--- src/rtl/uart_pkg.sv ---
// Shared UART transmitter definitions: FSM state encoding and legal parameter ranges.
// The parity state is only present when UART_TX_PARITY_EN is defined.
package uart_pkg;

    localparam int unsigned DataBitsMin  = 5;
    localparam int unsigned DataBitsMax  = 9;
    localparam int unsigned StopBitsMin  = 1;
    localparam int unsigned StopBitsMax  = 2;
    localparam int unsigned OvsMin       = 4;
    localparam int unsigned OvsMax       = 32;
    localparam int unsigned FifoDepthMin = 2;
    localparam int unsigned FifoDepthMax = 64;

    typedef enum logic [2:0] {
        StIdle   = 3'd0,
        StStart  = 3'd1,
        StData   = 3'd2,
`ifdef UART_TX_PARITY_EN
        StParity = 3'd3,
`endif
        StStop   = 3'd4
    } tx_state_e;

    function automatic bit cfg_legal(input int unsigned data_bits, input int unsigned stop_bits,
                                     input int unsigned ovs, input int unsigned depth);
        bit ok;
        ok = (data_bits >= DataBitsMin) && (data_bits <= DataBitsMax);
        ok = ok && (stop_bits >= StopBitsMin) && (stop_bits <= StopBitsMax);
        ok = ok && (ovs >= OvsMin) && (ovs <= OvsMax);
        ok = ok && (depth >= FifoDepthMin) && (depth <= FifoDepthMax);
        ok = ok && ((depth & (depth - 1)) == 0);
        return ok;
    endfunction

endpackage

--- src/rtl/uart_sync_fifo.sv ---
// Synchronous show-ahead FIFO: rdata_o presents the head entry whenever the FIFO is not empty.
// A push while full is accepted only if a pop happens in the same cycle.
module uart_sync_fifo #(
    parameter int unsigned WIDTH = 8,
    parameter int unsigned DEPTH = 4
) (
    input  logic             clk_master,
    input  logic             rst_i,
    input  logic             push_i,
    input  logic [WIDTH-1:0] wdata_i,
    input  logic             pop_i,
    output logic [WIDTH-1:0] rdata_o,
    output logic             full_o,
    output logic             empty_o
);

    localparam int unsigned AddrW  = $clog2(DEPTH);
    localparam int unsigned CountW = AddrW + 1;

    logic [AddrW-1:0]  wr_ptr_q, wr_ptr_d;
    logic [AddrW-1:0]  rd_ptr_q, rd_ptr_d;
    logic [CountW-1:0] count_q, count_d;
    logic [WIDTH-1:0]  mem_q [DEPTH];
    logic              push_ok, pop_ok;

    assign empty_o = (count_q == '0);
    assign full_o  = (count_q == CountW'(DEPTH));
    assign pop_ok  = pop_i & ~empty_o;
    assign push_ok = push_i & (~full_o | pop_ok);
    assign rdata_o = mem_q[rd_ptr_q];

    always_comb begin
        wr_ptr_d = wr_ptr_q;
        rd_ptr_d = rd_ptr_q;
        count_d  = count_q;
        if (push_ok) begin
            wr_ptr_d = wr_ptr_q + AddrW'(1);
        end
        if (pop_ok) begin
            rd_ptr_d = rd_ptr_q + AddrW'(1);
        end
        unique case ({push_ok, pop_ok})
            2'b10:   count_d = count_q + CountW'(1);
            2'b01:   count_d = count_q - CountW'(1);
            default: count_d = count_q;
        endcase
    end

    always_ff @(posedge clk_master or posedge rst_i) begin
        if (rst_i) begin
            wr_ptr_q <= '0;
            rd_ptr_q <= '0;
            count_q  <= '0;
        end else begin
            wr_ptr_q <= wr_ptr_d;
            rd_ptr_q <= rd_ptr_d;
            count_q  <= count_d;
        end
    end

    // Storage carries no reset; the count alone decides which entries are valid.
    always_ff @(posedge clk_master) begin
        if (push_ok) begin
            mem_q[wr_ptr_q] <= wdata_i;
        end
    end

endmodule

--- src/rtl/uart_tx_fifo.sv ---
// UART transmitter fed by a write FIFO: start bit, LSB-first data, optional parity, stop bits.
// Define UART_TX_PARITY_EN to add the parity bit and the par_odd_i port.
module uart_tx_fifo
    import uart_pkg::*;
#(
    parameter int unsigned DATA_BITS  = 8,
    parameter int unsigned STOP_BITS  = 1,
    parameter int unsigned OVS        = 16,
    parameter int unsigned FIFO_DEPTH = 4
) (
    input  logic                 clk_master,
    input  logic                 rst_i,
    input  logic                 tick,
    input  logic                 tx_en,
    input  logic [DATA_BITS-1:0] data_i,
    input  logic                 data_we_i,
`ifdef UART_TX_PARITY_EN
    input  logic                 par_odd_i,
`endif
    output logic                 tx_o,
    output logic                 tx_done,
    output logic                 full_o,
    output logic                 empty_o,
    output logic                 overflow_o
);

    localparam int unsigned StopTicks = STOP_BITS * OVS;
    localparam int unsigned CntW      = $clog2(StopTicks);
    localparam int unsigned BitW      = $clog2(DATA_BITS);

    tx_state_e            state_q, state_d;
    logic [CntW-1:0]      cnt_q, cnt_d, cnt_last;
    logic [BitW-1:0]      bit_cnt_q, bit_cnt_d;
    logic [DATA_BITS-1:0] shreg_q, shreg_d;
    logic [DATA_BITS-1:0] fifo_rdata;
    logic                 tx_q, tx_d;
    logic                 done_q, done_d;
    logic                 overflow_q, overflow_d;
    logic                 fifo_pop, fifo_full, fifo_empty;
    logic                 start_ok, start_now, bit_end, last_bit;
`ifdef UART_TX_PARITY_EN
    logic                 parity_q, parity_d;
`endif

    uart_sync_fifo #(
        .WIDTH(DATA_BITS),
        .DEPTH(FIFO_DEPTH)
    ) u_fifo (
        .clk_master(clk_master),
        .rst_i     (rst_i),
        .push_i    (data_we_i),
        .wdata_i   (data_i),
        .pop_i     (fifo_pop),
        .rdata_o   (fifo_rdata),
        .full_o    (fifo_full),
        .empty_o   (fifo_empty)
    );

    assign full_o     = fifo_full;
    assign empty_o    = fifo_empty;
    assign tx_o       = tx_q;
    assign tx_done    = done_q;
    assign overflow_o = overflow_q;

    // The stop phase is the only one that lasts longer than a single bit period.
    assign cnt_last  = (state_q == StStop) ? CntW'(StopTicks - 1) : CntW'(OVS - 1);
    assign bit_end   = tick & (cnt_q == cnt_last);
    assign last_bit  = (bit_cnt_q == BitW'(DATA_BITS - 1));
    assign start_ok  = tx_en & ~fifo_empty;
    assign start_now = tick & start_ok &
                       ((state_q == StIdle) | ((state_q == StStop) & bit_end));
    assign fifo_pop  = start_now;

    // A dropped write is one the FIFO cannot take because it is full and not draining.
    assign overflow_d = data_we_i & fifo_full & ~fifo_pop;

    always_ff @(posedge clk_master) begin
        assert (cfg_legal(DATA_BITS, STOP_BITS, OVS, FIFO_DEPTH))
            else $fatal(1, "uart_tx_fifo: parameter set out of range");
    end

    // State register.
    always_ff @(posedge clk_master or posedge rst_i) begin
        if (rst_i) begin
            state_q    <= StIdle;
            cnt_q      <= '0;
            bit_cnt_q  <= '0;
            shreg_q    <= '0;
            tx_q       <= 1'b1;
            done_q     <= 1'b0;
            overflow_q <= 1'b0;
`ifdef UART_TX_PARITY_EN
            parity_q   <= 1'b0;
`endif
        end else begin
            state_q    <= state_d;
            cnt_q      <= cnt_d;
            bit_cnt_q  <= bit_cnt_d;
            shreg_q    <= shreg_d;
            tx_q       <= tx_d;
            done_q     <= done_d;
            overflow_q <= overflow_d;
`ifdef UART_TX_PARITY_EN
            parity_q   <= parity_d;
`endif
        end
    end

    // Next-state and bit timing; nothing advances on cycles without a tick.
    always_comb begin
        state_d   = state_q;
        cnt_d     = cnt_q;
        bit_cnt_d = bit_cnt_q;
        if (tick) begin
            unique case (state_q)
                StIdle: begin
                    if (start_ok) begin
                        state_d = StStart;
                        cnt_d   = '0;
                    end
                end
                StStart: begin
                    if (bit_end) begin
                        state_d   = StData;
                        cnt_d     = '0;
                        bit_cnt_d = '0;
                    end else begin
                        cnt_d = cnt_q + CntW'(1);
                    end
                end
                StData: begin
                    if (bit_end) begin
                        cnt_d = '0;
                        if (last_bit) begin
                            bit_cnt_d = '0;
`ifdef UART_TX_PARITY_EN
                            state_d   = StParity;
`else
                            state_d   = StStop;
`endif
                        end else begin
                            bit_cnt_d = bit_cnt_q + BitW'(1);
                        end
                    end else begin
                        cnt_d = cnt_q + CntW'(1);
                    end
                end
`ifdef UART_TX_PARITY_EN
                StParity: begin
                    if (bit_end) begin
                        state_d = StStop;
                        cnt_d   = '0;
                    end else begin
                        cnt_d = cnt_q + CntW'(1);
                    end
                end
`endif
                StStop: begin
                    if (bit_end) begin
                        state_d = start_ok ? StStart : StIdle;
                        cnt_d   = '0;
                    end else begin
                        cnt_d = cnt_q + CntW'(1);
                    end
                end
                default: begin
                    state_d = StIdle;
                    cnt_d   = '0;
                end
            endcase
        end
    end

    // Registered line value, shifter and end-of-frame pulse.
    always_comb begin
        tx_d    = tx_q;
        done_d  = 1'b0;
        shreg_d = shreg_q;
`ifdef UART_TX_PARITY_EN
        parity_d = parity_q;
`endif
        if (tick) begin
            unique case (state_q)
                StIdle: begin
                    tx_d = 1'b1;
                end
                StStart: begin
                    if (bit_end) begin
                        tx_d    = shreg_q[0];
                        shreg_d = shreg_q >> 1;
                    end
                end
                StData: begin
                    if (bit_end) begin
                        if (last_bit) begin
`ifdef UART_TX_PARITY_EN
                            tx_d = parity_q;
`else
                            tx_d = 1'b1;
`endif
                        end else begin
                            tx_d    = shreg_q[0];
                            shreg_d = shreg_q >> 1;
                        end
                    end
                end
`ifdef UART_TX_PARITY_EN
                StParity: begin
                    if (bit_end) begin
                        tx_d = 1'b1;
                    end
                end
`endif
                StStop: begin
                    if (bit_end) begin
                        tx_d   = 1'b1;
                        done_d = 1'b1;
                    end
                end
                default: begin
                    tx_d = 1'b1;
                end
            endcase
        end
        // Loading a new word overrides the idle/stop level with the start bit.
        if (start_now) begin
            tx_d    = 1'b0;
            shreg_d = fifo_rdata;
`ifdef UART_TX_PARITY_EN
            parity_d = (^fifo_rdata) ^ par_odd_i;
`endif
        end
    end

endmodule

--- config.mk ---
export PLATFORM = asap7
export DESIGN_NAME = uart_tx_fifo
export DESIGN_NICKNAME = d
export VERILOG_FILES = /design/src/rtl/uart_pkg.sv /design/src/rtl/uart_sync_fifo.sv /design/src/rtl/uart_tx_fifo.sv
export SDC_FILE = /design/constraint.sdc
export NUM_CORES = 1
export LEC_CHECK = 0
export BUFFER_PORTS_ARGS = -buffer_cell BUFx2_ASAP7_75t_R
export CORE_MARGIN = 1.5
export CORE_UTILIZATION = 50
export CORNER = BC
export CTS_CLUSTER_DIAMETER = 30
export DETAILED_ROUTE_END_ITERATION = 7
export MAX_ROUTING_LAYER = M5
export PLACE_DENSITY = 0.78
export SETUP_SLACK_MARGIN = 15.0
export SYNTH_ARGS = -nofsm -noshare
export SYNTH_HDL_FRONTEND = slang
export SYNTH_SLANG_ARGS = --single-unit
--- constraint.sdc ---
# times in ps, capacitances in fF
create_clock -name clk_master -period 225 [get_ports clk_master]
set_input_delay 33.75 -clock clk_master [delete_from_list [all_inputs] [get_ports clk_master]]
set_output_delay 33.75 -clock clk_master [all_outputs]
set_load 10 [all_outputs]
==> results of run 1 <==
final timing paths:
path | from | to | slack (ps) | depth (start not counted)
max | u_fifo.count_q[0] | u_fifo.mem_q[3][5] | 13 | 6
min | data_i[6] | u_fifo.mem_q[1][6] | 6 | 3
max reg2reg | u_fifo.count_q[0] | u_fifo.mem_q[3][5] | 13 | 6
min reg2reg | u_fifo.mem_q[1][3] | u_fifo.mem_q[1][3] | 36 | 1
max in group asynchronous | rst_i | overflow_o | 158 | 3
min in group asynchronous | rst_i | tx_done | 9 | 2
per-stage QoR:
| step | instances | power (uW) | util (%) | setup WS, ps |
|---|---|---|---|---|
| 2_1_floorplan | 368 | 1890 | - | -1.41 |
| 3_3_place_gp | 457 | 2030 | 56.5 | 8.70 |
| 3_5_place_dp | 457 | 2040 | 56.5 | 6.31 |
| 4_1_cts | 479 | 2430 | 59.6 | 14.1 |
| 5_1_grt | 480 | 2520 | 59.9 | 10.4 |
| 6_report | 480 | 2450 | 59.9 | 13.3 |
worst max-delay path: stages, from the launching register on:
cell         delay [ps]
DFFASRHQNx1          48
NAND3x1              24
AND5x1               41
INVx1                15
OA21x2               34
NOR2x2               18
OA21x2               20
flip-flops by register name, indices dropped and copies added (netlist names):
name,flops
u_fifo.mem_q,32
shreg_q,8
cnt_q,4
bit_cnt_q,3
state_q,3
u_fifo.count_q,3
u_fifo.rd_ptr_q,2
u_fifo.wr_ptr_q,2
overflow_o,1
tx_done,1
tx_o,1
routing by layer:
layer	track usage [%]	up-vias	wire length, um
M1	-	1261	-
M2	15.6	1744	340
M3	13.7	159	439
M4	1.40	17	67
M5	1.97	0	14
M6	-	0	0
M7	-	-	0
power groups by stage:
stage          registers [uW]  logic [uW]  clock network [uW]
2_1_floorplan             819        1070                   0
3_3_place_gp              830        1200                   0
3_5_place_dp              833        1210                   0
4_1_cts                   817        1270                 351
5_1_grt                   828        1330                 365
6_report                  818        1280                 351
cells in the mapped netlist (2+ instances only):
master / n
OAI21x1: 13
AO21x2: 2
XOR2x2: 3
BUFx3: 5
AND3x1: 26
AND4x1: 4
BUFx2: 11
AO21x1: 39
NOR2x1: 16
OA211x2: 9
AND2x2: 4
OR3x1: 14
AO22x1: 2
NAND2x2: 2
OA21x2: 16
OAI22x1: 16
AOI21x1: 8
XNOR2x2: 5
DFFHQNx1: 32
INVx1: 37
BUFx6f: 2
NAND2x1: 37
DFFASRHQNx1: 28
cells by family (layout without fill, tap and decap cells):
group,count (synthesis),in the layout
AOI/OAI and AO/OA,107,107
xor gates and xnor gates,8,8
buffers and inverters,56,97
DFF,60,60
other,1,28
and+or+nand+nor,109,110
cell type report:
type	instances	area, um^2
Fill cell	474	36.2
Clock inverter	2	0.146
Timing Repair Buffer	44	4.14
Sequential cell	60	19.9
Multi-Input combinational cell	225	23.2
Inverter	37	1.62
Tie cell	28	1.22
Clock buffer	14	1.78
Tap cell	70	2.04
repair_timing:
item,4_1_cts,5_1_grt
resized for setup,3,6
setup buffers,5,0
hold endpoints to repair,0,0
pin swaps,2,2
endpoints found under the setup margin,36,45
cloned,1,1
==> results.tsv, run 1 <==
stage	metric	value	unit
clocking	clock tree buffer depth	2	
sta	worst hold slack	6.31	ps
global_routing	total global routing overflow	0	
die	Core Rows	35	
placed_design	routability cong.	0.571	
sta	Max Clock Freq	4720	MHz
sta	final hold violation count	0	
logic_synthesis	Yosys top cell area share	23.0	%
die	DIE HEIGHT	12.6	um
logic_synthesis	Yosys cell types	33	
power	Clk pwr share	14.3	%
logic_synthesis	Ys Warns	1	
cells_and_area	area grow syn2layout	17.3	%
logic_synthesis	mapped cell area	46.1	um^2
sta	Tmin final	212	ps
cells_and_area	share of layout cells above drive strength 1	26.8	%
detailed_routing	DRC viols	0	
logic_synthesis	adder-cell share of the synthesized area	0	%
logic_synthesis	simple-gate portion of the synthesized area	21.6	%
sta	setup TNS	0	ps
sta	RSZ-0062 raised after global routing	true	
die	initial core utilization	51.1	%
placed_design	PortBufs	17	
cells_and_area	commonest non-fill, non-tap cell in the layout	AO21x1	
die	I/O pin cnt	18	
global_routing	Total GRT Usage	8.74	%
cells_and_area	Finished Cell Area	54.1	um^2
die	Die ar.	159	um^2
clocking	CTS tree	built	
placed_design	placed inst area	51.1	um^2
die	Die W	12.6	um
cells_and_area	most frequent cells in the layout	AO21x1 (39), INVx1 (37), NAND2x1 (35), DFFHQNx1 (32)	
power	switching portion of total power	39.6	%
die	total core area	90.3	um^2
sta	Final period util	94.1	%
placed_design	dpl hpwl	625	um
logic_synthesis	Area contributors post-synth	DFFASRHQNx1 (23%), DFFHQNx1 (20%), AO21x1 (7.4%), NAND2x1 (7.0%), OAI22x1 (5.1%)	
clocking	clk root buf	BUFx2	
sta	Final Skew	4.18	ps
cells_and_area	Final #Nets	418	
logic_synthesis	#FFs+latches synth	60	
power	combinational power share	52.3	%
power	P_leak	0.0296	uW
clocking	TritonCTS buffer count	9	
logic_synthesis	post-synthesis xor/xnor area fraction	2.78	%
sta	Slew Limit Headroom	65.1	%
cells_and_area	n_diodes	0	
worst_hold_path	Hold WC Path Type	input pin to flip-flop	
global_routing	first-pass GRT wire length	1410	um
sta	Setup Viol. Count Final	0	
worst_setup_path	WP data required	262	ps
worst_setup_path	CP max FO	11	
clocking	worst skew pair latency	45	ps
sta	actual slew at the worst max-slew pin	112	ps
clocking	Worst-path clk slew	23	ps
power	power per cell area	45300	nW/um^2
power	Max VDD drop	12.0	mV
outcome	status	complete, no violations	
global_routing	vias in the first global route	3005	
logic_synthesis	Post-synth ARST share	46.7	%
clocking	CTS hold repair buffers	0	
sta	Pins Over Slew Limit	0	
detailed_routing	initial drt markers	57	
clocking	clock sinks	60	
power	Net Switching	969	uW
detailed_routing	Post-Route WL	862	um
power	Internal Power	1480	uW
worst_setup_path	CP Capture Type	flip-flop	
detailed_routing	vias per cell	6.63	
detailed_routing	TritonRoute pass-1 iters	4	
logic_synthesis	Avg Inst Size Synth	0.135	um^2
logic_synthesis	synthesized instance count	341	
detailed_routing	routed vias	3181	
worst_setup_path	CP Data Arrival Time	249	ps
job	maxcap violations	0	
detailed_routing	Routed Antenna Nets	0	
logic_synthesis	Compound-Gate Fraction of Synth Area	25.2	%
logic_synthesis	Yosys top cell by area	DFFASRHQNx1	
worst_setup_path	Setup crit start kind	flip-flop	
worst_setup_path	kind of critical path	flip-flop to flip-flop	
global_routing	pin count of the biggest net entering global routing	20	
detailed_routing	routed len/inst	1.80	um
power	sequential power share	33.4	%
clocking	H-tree depth	3	
logic_synthesis	post-synthesis sequential area ratio	43.2	%
logic_synthesis	top_reg_cell synth	DFFHQNx1	
logic_synthesis	main combinational cell family by area after synthesis	compound AO/OA/AOI/OAI gates	
(Power assumes the default switching activity.)
==> inputs of run 2 (changes only) <==
- PLACE_DENSITY: 0.78 -> 0.72
==> results.tsv, run 2 (same netlist as run 1, synthesis figures left out) <==
stage	metric	value	unit	change
outcome	status	complete, no violations		
cells_and_area	area grow syn2layout	21.3	%	
die	initial core utilization	51.1	%	unchanged
cells_and_area	Reg area	19.9	um^2	unchanged
detailed_routing	Routed Antenna Nets	0		unchanged
cells_and_area	n_diodes	0		unchanged
job	maxcap violations	0		unchanged
worst_setup_path	crit path cell chain	XOR2x2, AND2x4, OAI21x1, AO21x2, BUFx3, BUFx6f, NAND2x2, AO21x1		
sta	Tmin final	213	ps	+1.70 ps
worst_setup_path	CP max FO	8		-3
worst_setup_path	Setup crit start kind	flip-flop		
cells_and_area	commonest non-fill, non-tap cell in the layout	AO21x1		
clocking	worst skew pair latency	47	ps	+2 ps
sta	RSZ-0062 raised after global routing	true		
sta	setup TNS	0	ps	unchanged
cells_and_area	share of layout cells above drive strength 1	29.4	%	+2.6 points
die	total core area	90.3	um^2	unchanged
die	Die ar.	159	um^2	unchanged
die	DIE HEIGHT	12.6	um	unchanged
global_routing	pin count of the biggest net entering global routing	35		+75%
sta	Max Clock Freq	4690	MHz	-0.80%
power	Pwr Total	2540	uW	+3.7%
worst_hold_path	Hold WC Path Type	input pin to flip-flop		
cells_and_area	post-route insts no fill	492		+2.5%
cells_and_area	Final #Nets	430		+2.9%
placed_design	Placed Cells	459		+0.44%
detailed_routing	DRC viols	0		unchanged
die	Core Rows	35		unchanged
placed_design	PortBufs	17		unchanged
clocking	clock tree buffer depth	2		unchanged
worst_setup_path	slowest cell on the critical path	DFFASRHQNx1		
global_routing	Total GRT Usage	8.82	%	+0.081 points
worst_setup_path	CP Data Arrival Time	252	ps	+3 ps
clocking	H-tree depth	3		unchanged
clocking	Worst-path clk slew	28	ps	+5 ps
cells_and_area	fill count	486		+2.5%
sta	Setup Viol. Count Final	0		unchanged
sta	Slew Limit Headroom	63.2	%	-1.9 points
cells_and_area	largest register by flop count	u_fifo.mem_q		
power	power per cell area	45400	nW/um^2	+0.30%
global_routing	first-pass GRT wire length	1410	um	+0.14%
worst_setup_path	kind of critical path	flip-flop to flip-flop		
worst_setup_path	WP data required	263	ps	about the same
cells_and_area	most frequent cells in the layout	AO21x1 (39), INVx1 (37), NAND2x1 (35), DFFHQNx1 (32)		
worst_setup_path	CP Capture Type	flip-flop		
clocking	CTS tree	built		
cells_and_area	max reg flops	32		unchanged
global_routing	vias in the first global route	3008		+0.10%
sta	final hold violation count	0		unchanged
placed_design	dpl hpwl	631	um	+0.98%
sta	Final Skew	4.47	ps	+0.292 ps
worst_setup_path	register-to-register setup slack	12	ps	-2 ps
detailed_routing	vias per cell	6.58		-0.66%
sta	actual slew at the worst max-slew pin	118	ps	+6.23 ps
detailed_routing	routed len/inst	1.77	um	-1.2%
worst_setup_path	CP max stage delay	52	ps	+4 ps
cells_and_area	area occupied by multi-input gates	23.5	um^2	+1.3%
detailed_routing	TritonRoute pass-1 iters	4		unchanged
detailed_routing	Post-Route WL	873	um	+1.3%
clocking	clock sinks	60		unchanged
sta	Pins Over Slew Limit	0		unchanged
cells_and_area	Final Util	61.9	%	+2.0 points
power	Max VDD drop	10.5	mV	-12%
placed_design	routability cong.	0.584		+2.3%
die	I/O pin cnt	18		unchanged
clocking	clk root buf	BUFx2		
clocking	TritonCTS buffer count	9		unchanged
global_routing	total global routing overflow	0		unchanged
detailed_routing	initial drt markers	67		+18%
cells_and_area	top flop regs	u_fifo.mem_q (32), shreg_q (8), cnt_q (4)		
power	P_leak	0.0319	uW	+7.6%
detailed_routing	routed vias	3239		+1.8%
die	Die W	12.6	um	unchanged
sta	Final period util	94.8	%	+0.76 points
-- run 2: cell count changes in the layout (fill, tap and decap cells not counted), sizes merged --
| cell | before | now |
|---|---|---|
| BUF | 58 | 67 |
| INV | 39 | 42 |
-- run 2: per-layer routing --
metal  share of wire, %  global-route usage, %  routed length (um)  up-vias
M7                    0                      -                   0        -
M5                  1.8                   1.74                  16        0
M1                    -                      -                   -     1285
M2                   40                   15.5                 350     1788
M4                  6.3                   1.96                  55       22
M6                    0                      -                   0        0
M3                   52                   13.8                 451      144
-- run 2: metrics by stage --
stage               area [um^2]  hold WS, ps  setup slack [ps]
global route               55.9         1.86              7.14
floorplan                  47.5         34.4             -1.41
detailed placement         51.4         36.3              7.97
finish                     55.9         4.22              11.6
global placement           51.4         35.2              10.3
CTS                        54.5         3.58              9.80
-- run 2: final timing paths --
path                                 endpoint                from  depth (start not counted)
max                        u_fifo.mem_q[0][3]          state_q[1]                          8
min                        u_fifo.mem_q[1][6]           data_i[6]                          3
max reg2reg                u_fifo.mem_q[0][3]          state_q[1]                          8
min reg2reg                u_fifo.mem_q[0][6]  u_fifo.mem_q[0][6]                          1
max in group asynchronous            cnt_q[1]               rst_i                          3
min in group asynchronous        bit_cnt_q[1]               rst_i                          2
-- run 2: what timing repair did --
item	CTS	global route
hold buffers	0	0
cloned	1	1
pin swaps	11	17
setup buffers	5	10
setup endpoints to repair	40	44
resized for setup	8	9
-- run 2: layout make-up --
cell class | instances | share of cell area [%]
clock buffer | 11 | 2.74
clock inverter | 5 | 0.834
inverter | 37 | 2.89
multi-input combinational | 225 | 42.0
sequential | 60 | 35.7
tap | 70 | 3.65
tie | 28 | 2.19
timing repair buffer | 56 | 10.0
-- run 2: power breakdown --
group | switching [uW] | internal [uW] | leakage (uW)
sequential | 124 | 689 | 0.00805
combinational | 702 | 659 | 0.0222
clock | 178 | 188 | 0.00166
-- run 2: worst max-delay path, delay by kind of cell (launching register included) --
kind                   cells  cell delay [ps]
AO/OA/AOI/OAI              3               61
AND/OR/NAND/NOR            2               30
buffers and inverters      2               29
flip-flops                 1               52
XOR/XNOR                   1               29
==> inputs of run 3 (changes only) <==
- CORE_ASPECT_RATIO: default -> 0.75
- PLACE_DENSITY: 0.72 -> 0.74
==> results.tsv, run 3 (same netlist as run 1, synthesis figures left out) <==
stage	metric	value	unit	change
outcome	status	complete, no violations		
global_routing	vias in the first global route	2964		-1.5%
cells_and_area	max reg flops	32		unchanged
global_routing	first-pass GRT wire length	1370	um	-2.9%
detailed_routing	TritonRoute pass-1 iters	4		unchanged
cells_and_area	share of layout cells above drive strength 1	28.7	%	-0.64 points
clocking	Worst-path clk slew	16	ps	-12 ps
cells_and_area	fill count	465		-4.3%
sta	Slew Limit Headroom	72.1	%	+8.9 points
placed_design	PortBufs	17		unchanged
detailed_routing	WL M2	363	um	+3.7%
detailed_routing	routed len/inst	1.80	um	+1.5%
cells_and_area	most frequent cells in the layout	AO21x1 (39), INVx1 (38), NAND2x1 (35), DFFHQNx1 (32)		
die	Die W	14.1	um	+12%
sta	Tmin final	210	ps	-3.44 ps
sta	actual slew at the worst max-slew pin	89.4	ps	-28.5 ps
detailed_routing	initial drt markers	52		-22%
power	Max VDD drop	19.3	mV	+83%
worst_setup_path	FF-to-FF End	u_fifo.mem_q[0][7]		
detailed_routing	DRC viols	0		unchanged
die	DIE HEIGHT	11.3	um	-10%
detailed_routing	routed vias	3286		+1.5%
die	total core area	89.7	um^2	-0.73%
cells_and_area	Final Util	60.8	%	-1.1 points
power	Pwr Total	2440	uW	-3.8%
global_routing	total global routing overflow	0		unchanged
clocking	H-tree depth	3		unchanged
clocking	clock sinks	60		unchanged
detailed_routing	Max Used Layer	M5		
worst_setup_path	kind of critical path	flip-flop to flip-flop		
worst_setup_path	CP max FO	8		unchanged
worst_setup_path	CP Capture Type	flip-flop		
worst_setup_path	register-to-register setup slack	15	ps	+3 ps
global_routing	Total GRT Usage	8.79	%	-0.030 points
cells_and_area	n_diodes	0		unchanged
job	maxcap violations	0		unchanged
clocking	clock tree buffer depth	2		unchanged
worst_setup_path	CP Data Arrival Time	253	ps	about the same
worst_setup_path	WP data required	268	ps	+4 ps
power	P_leak	0.0306	uW	-4.1%
detailed_routing	Routed Antenna Nets	0		unchanged
die	Die ar.	159	um^2	+0.38%
sta	final setup margin	15.1	ps	+3.44 ps
worst_setup_path	slowest cell on the critical path	DFFASRHQNx1		
worst_setup_path	Setup crit start kind	flip-flop		
clocking	TritonCTS buffer count	9		unchanged
cells_and_area	area grow syn2layout	18.2	%	
placed_design	routability cong.	0.568		-2.8%
clocking	CTS hold repair buffers	0		unchanged
worst_hold_path	Hold WC Path Type	input pin to async pin		
placed_design	dpl hpwl	608	um	-3.7%
cells_and_area	largest register by flop count	u_fifo.mem_q		
die	I/O pin cnt	18		unchanged
sta	final hold violation count	0		unchanged
sta	Pins Over Slew Limit	0		unchanged
cells_and_area	Final #Nets	429		-0.23%
detailed_routing	WL M3	383	um	-15%
detailed_routing	routed wire length on M4	97	um	+76%
power	power per cell area	44800	nW/um^2	-1.3%
placed_design	dpl ws	8.36	ps	+0.389 ps
sta	RSZ-0062 raised after global routing	true		
global_routing	pin count of the biggest net entering global routing	35		unchanged
worst_setup_path	crit path cell chain	OR2x6, OR4x2, OAI21x1, AO21x2, BUFx3, BUFx6f, NAND2x2, AO21x1		
detailed_routing	vias per cell	6.83		+3.8%
worst_setup_path	Reg2Reg Depth	8		unchanged
cells_and_area	top flop regs	u_fifo.mem_q (32), shreg_q (8), cnt_q (4)		
die	initial core utilization	51.4	%	+0.37 points
clocking	CTS tree	built		
sta	Final period util	93.3	%	-1.5 points
sta	Setup Viol. Count Final	0		unchanged
clocking	clk root buf	BUFx4		
die	Core Rows	30		-14%
clocking	worst skew pair latency	46	ps	about the same
worst_setup_path	CP max stage delay	45	ps	-7 ps
sta	Max Clock Freq	4760	MHz	+1.6%
worst_setup_path	r2r startpoint	cnt_q[1]		
detailed_routing	Post-Route WL	866	um	-0.80%
cells_and_area	commonest non-fill, non-tap cell in the layout	AO21x1		
sta	Final Skew	3.52	ps	-0.949 ps
-- run 3: cell count changes in the layout (fill, tap and decap cells not counted), moves of 2 or more --
| cell | change |
|---|---|
| INVx3 | +3 |
| BUFx3 | +3 |
| BUFx24 | -2 |
| BUFx4 | +9 |
| BUFx4f | +3 |
| BUFx2 | -9 |
| INVx6 | -2 |
| BUFx6f | -6 |
-- run 3: worst max-delay path by stage --
stage                            from                  to  slack (ps)  depth (start not counted)
global placement    u_fifo.count_q[0]          shreg_q[4]           9                          7
CTS                        state_q[1]  u_fifo.mem_q[0][7]          15                          8
floorplan                    cnt_q[0]  u_fifo.mem_q[1][0]          -1                          8
detailed placement           cnt_q[1]  u_fifo.mem_q[2][0]           8                          7
finish                       cnt_q[1]  u_fifo.mem_q[0][7]          15                          8
global route               state_q[1]  u_fifo.mem_q[0][7]          10                          8
-- run 3: what timing repair did --
action	in CTS	in global routing
resized for setup	8	9
cloned	1	2
pin swaps	3	12
setup buffers	6	8
setup endpoints to repair	30	42
-- run 3: power breakdown --
part | leakage, uW | internal, uW | total, uW | switching [uW]
clock network | 0.00107 | 126 | 285 | 158
logic | 0.0214 | 642 | 1340 | 701
registers | 0.00805 | 691 | 814 | 123
total | 0.0306 | 1460 | 2440 | 982
-- run 3: layer usage --
metal | vias up | global-route usage (%)
M6 | 0 | -
M2 | 1777 | 16.7
M3 | 202 | 12.0
M4 | 22 | 2.54
M7 | - | -
M5 | 0 | 2.05
M1 | 1285 | -
-- run 3: worst max-delay path: cells and delay by family (launching register included) --
family	cells	cell delay [ps]
compound gates	3	60
flops	1	45
simple gates	3	70
buf+inv	2	29
-- run 3: metrics by stage --
step | instance area, um^2 | setup TNS (ps) | hold slack, ps | cells
3_3_place_gp | 50.8 | 0 | 35.7 | 448
2_1_floorplan | 47.5 | -11.1 | 34.4 | 368
3_5_place_dp | 50.8 | 0 | 35.9 | 448
6_report | 54.5 | 0 | 5.28 | 481
4_1_cts | 53.3 | 0 | 5.03 | 471
5_1_grt | 54.5 | 0 | 4.77 | 481
-- run 3: cell type report --
cell class                 instances  area (um^2)  share of cell area (%)
clock buffer                      11         1.15                    2.11
multi-input combinational        226         23.4                    42.9
tie                               28         1.22                    2.25
clock inverter                     5        0.335                   0.615
tap                               60         1.75                    3.21
sequential                        60         19.9                    36.6
inverter                          37         1.62                    2.97
timing repair buffer              54         5.10                    9.36
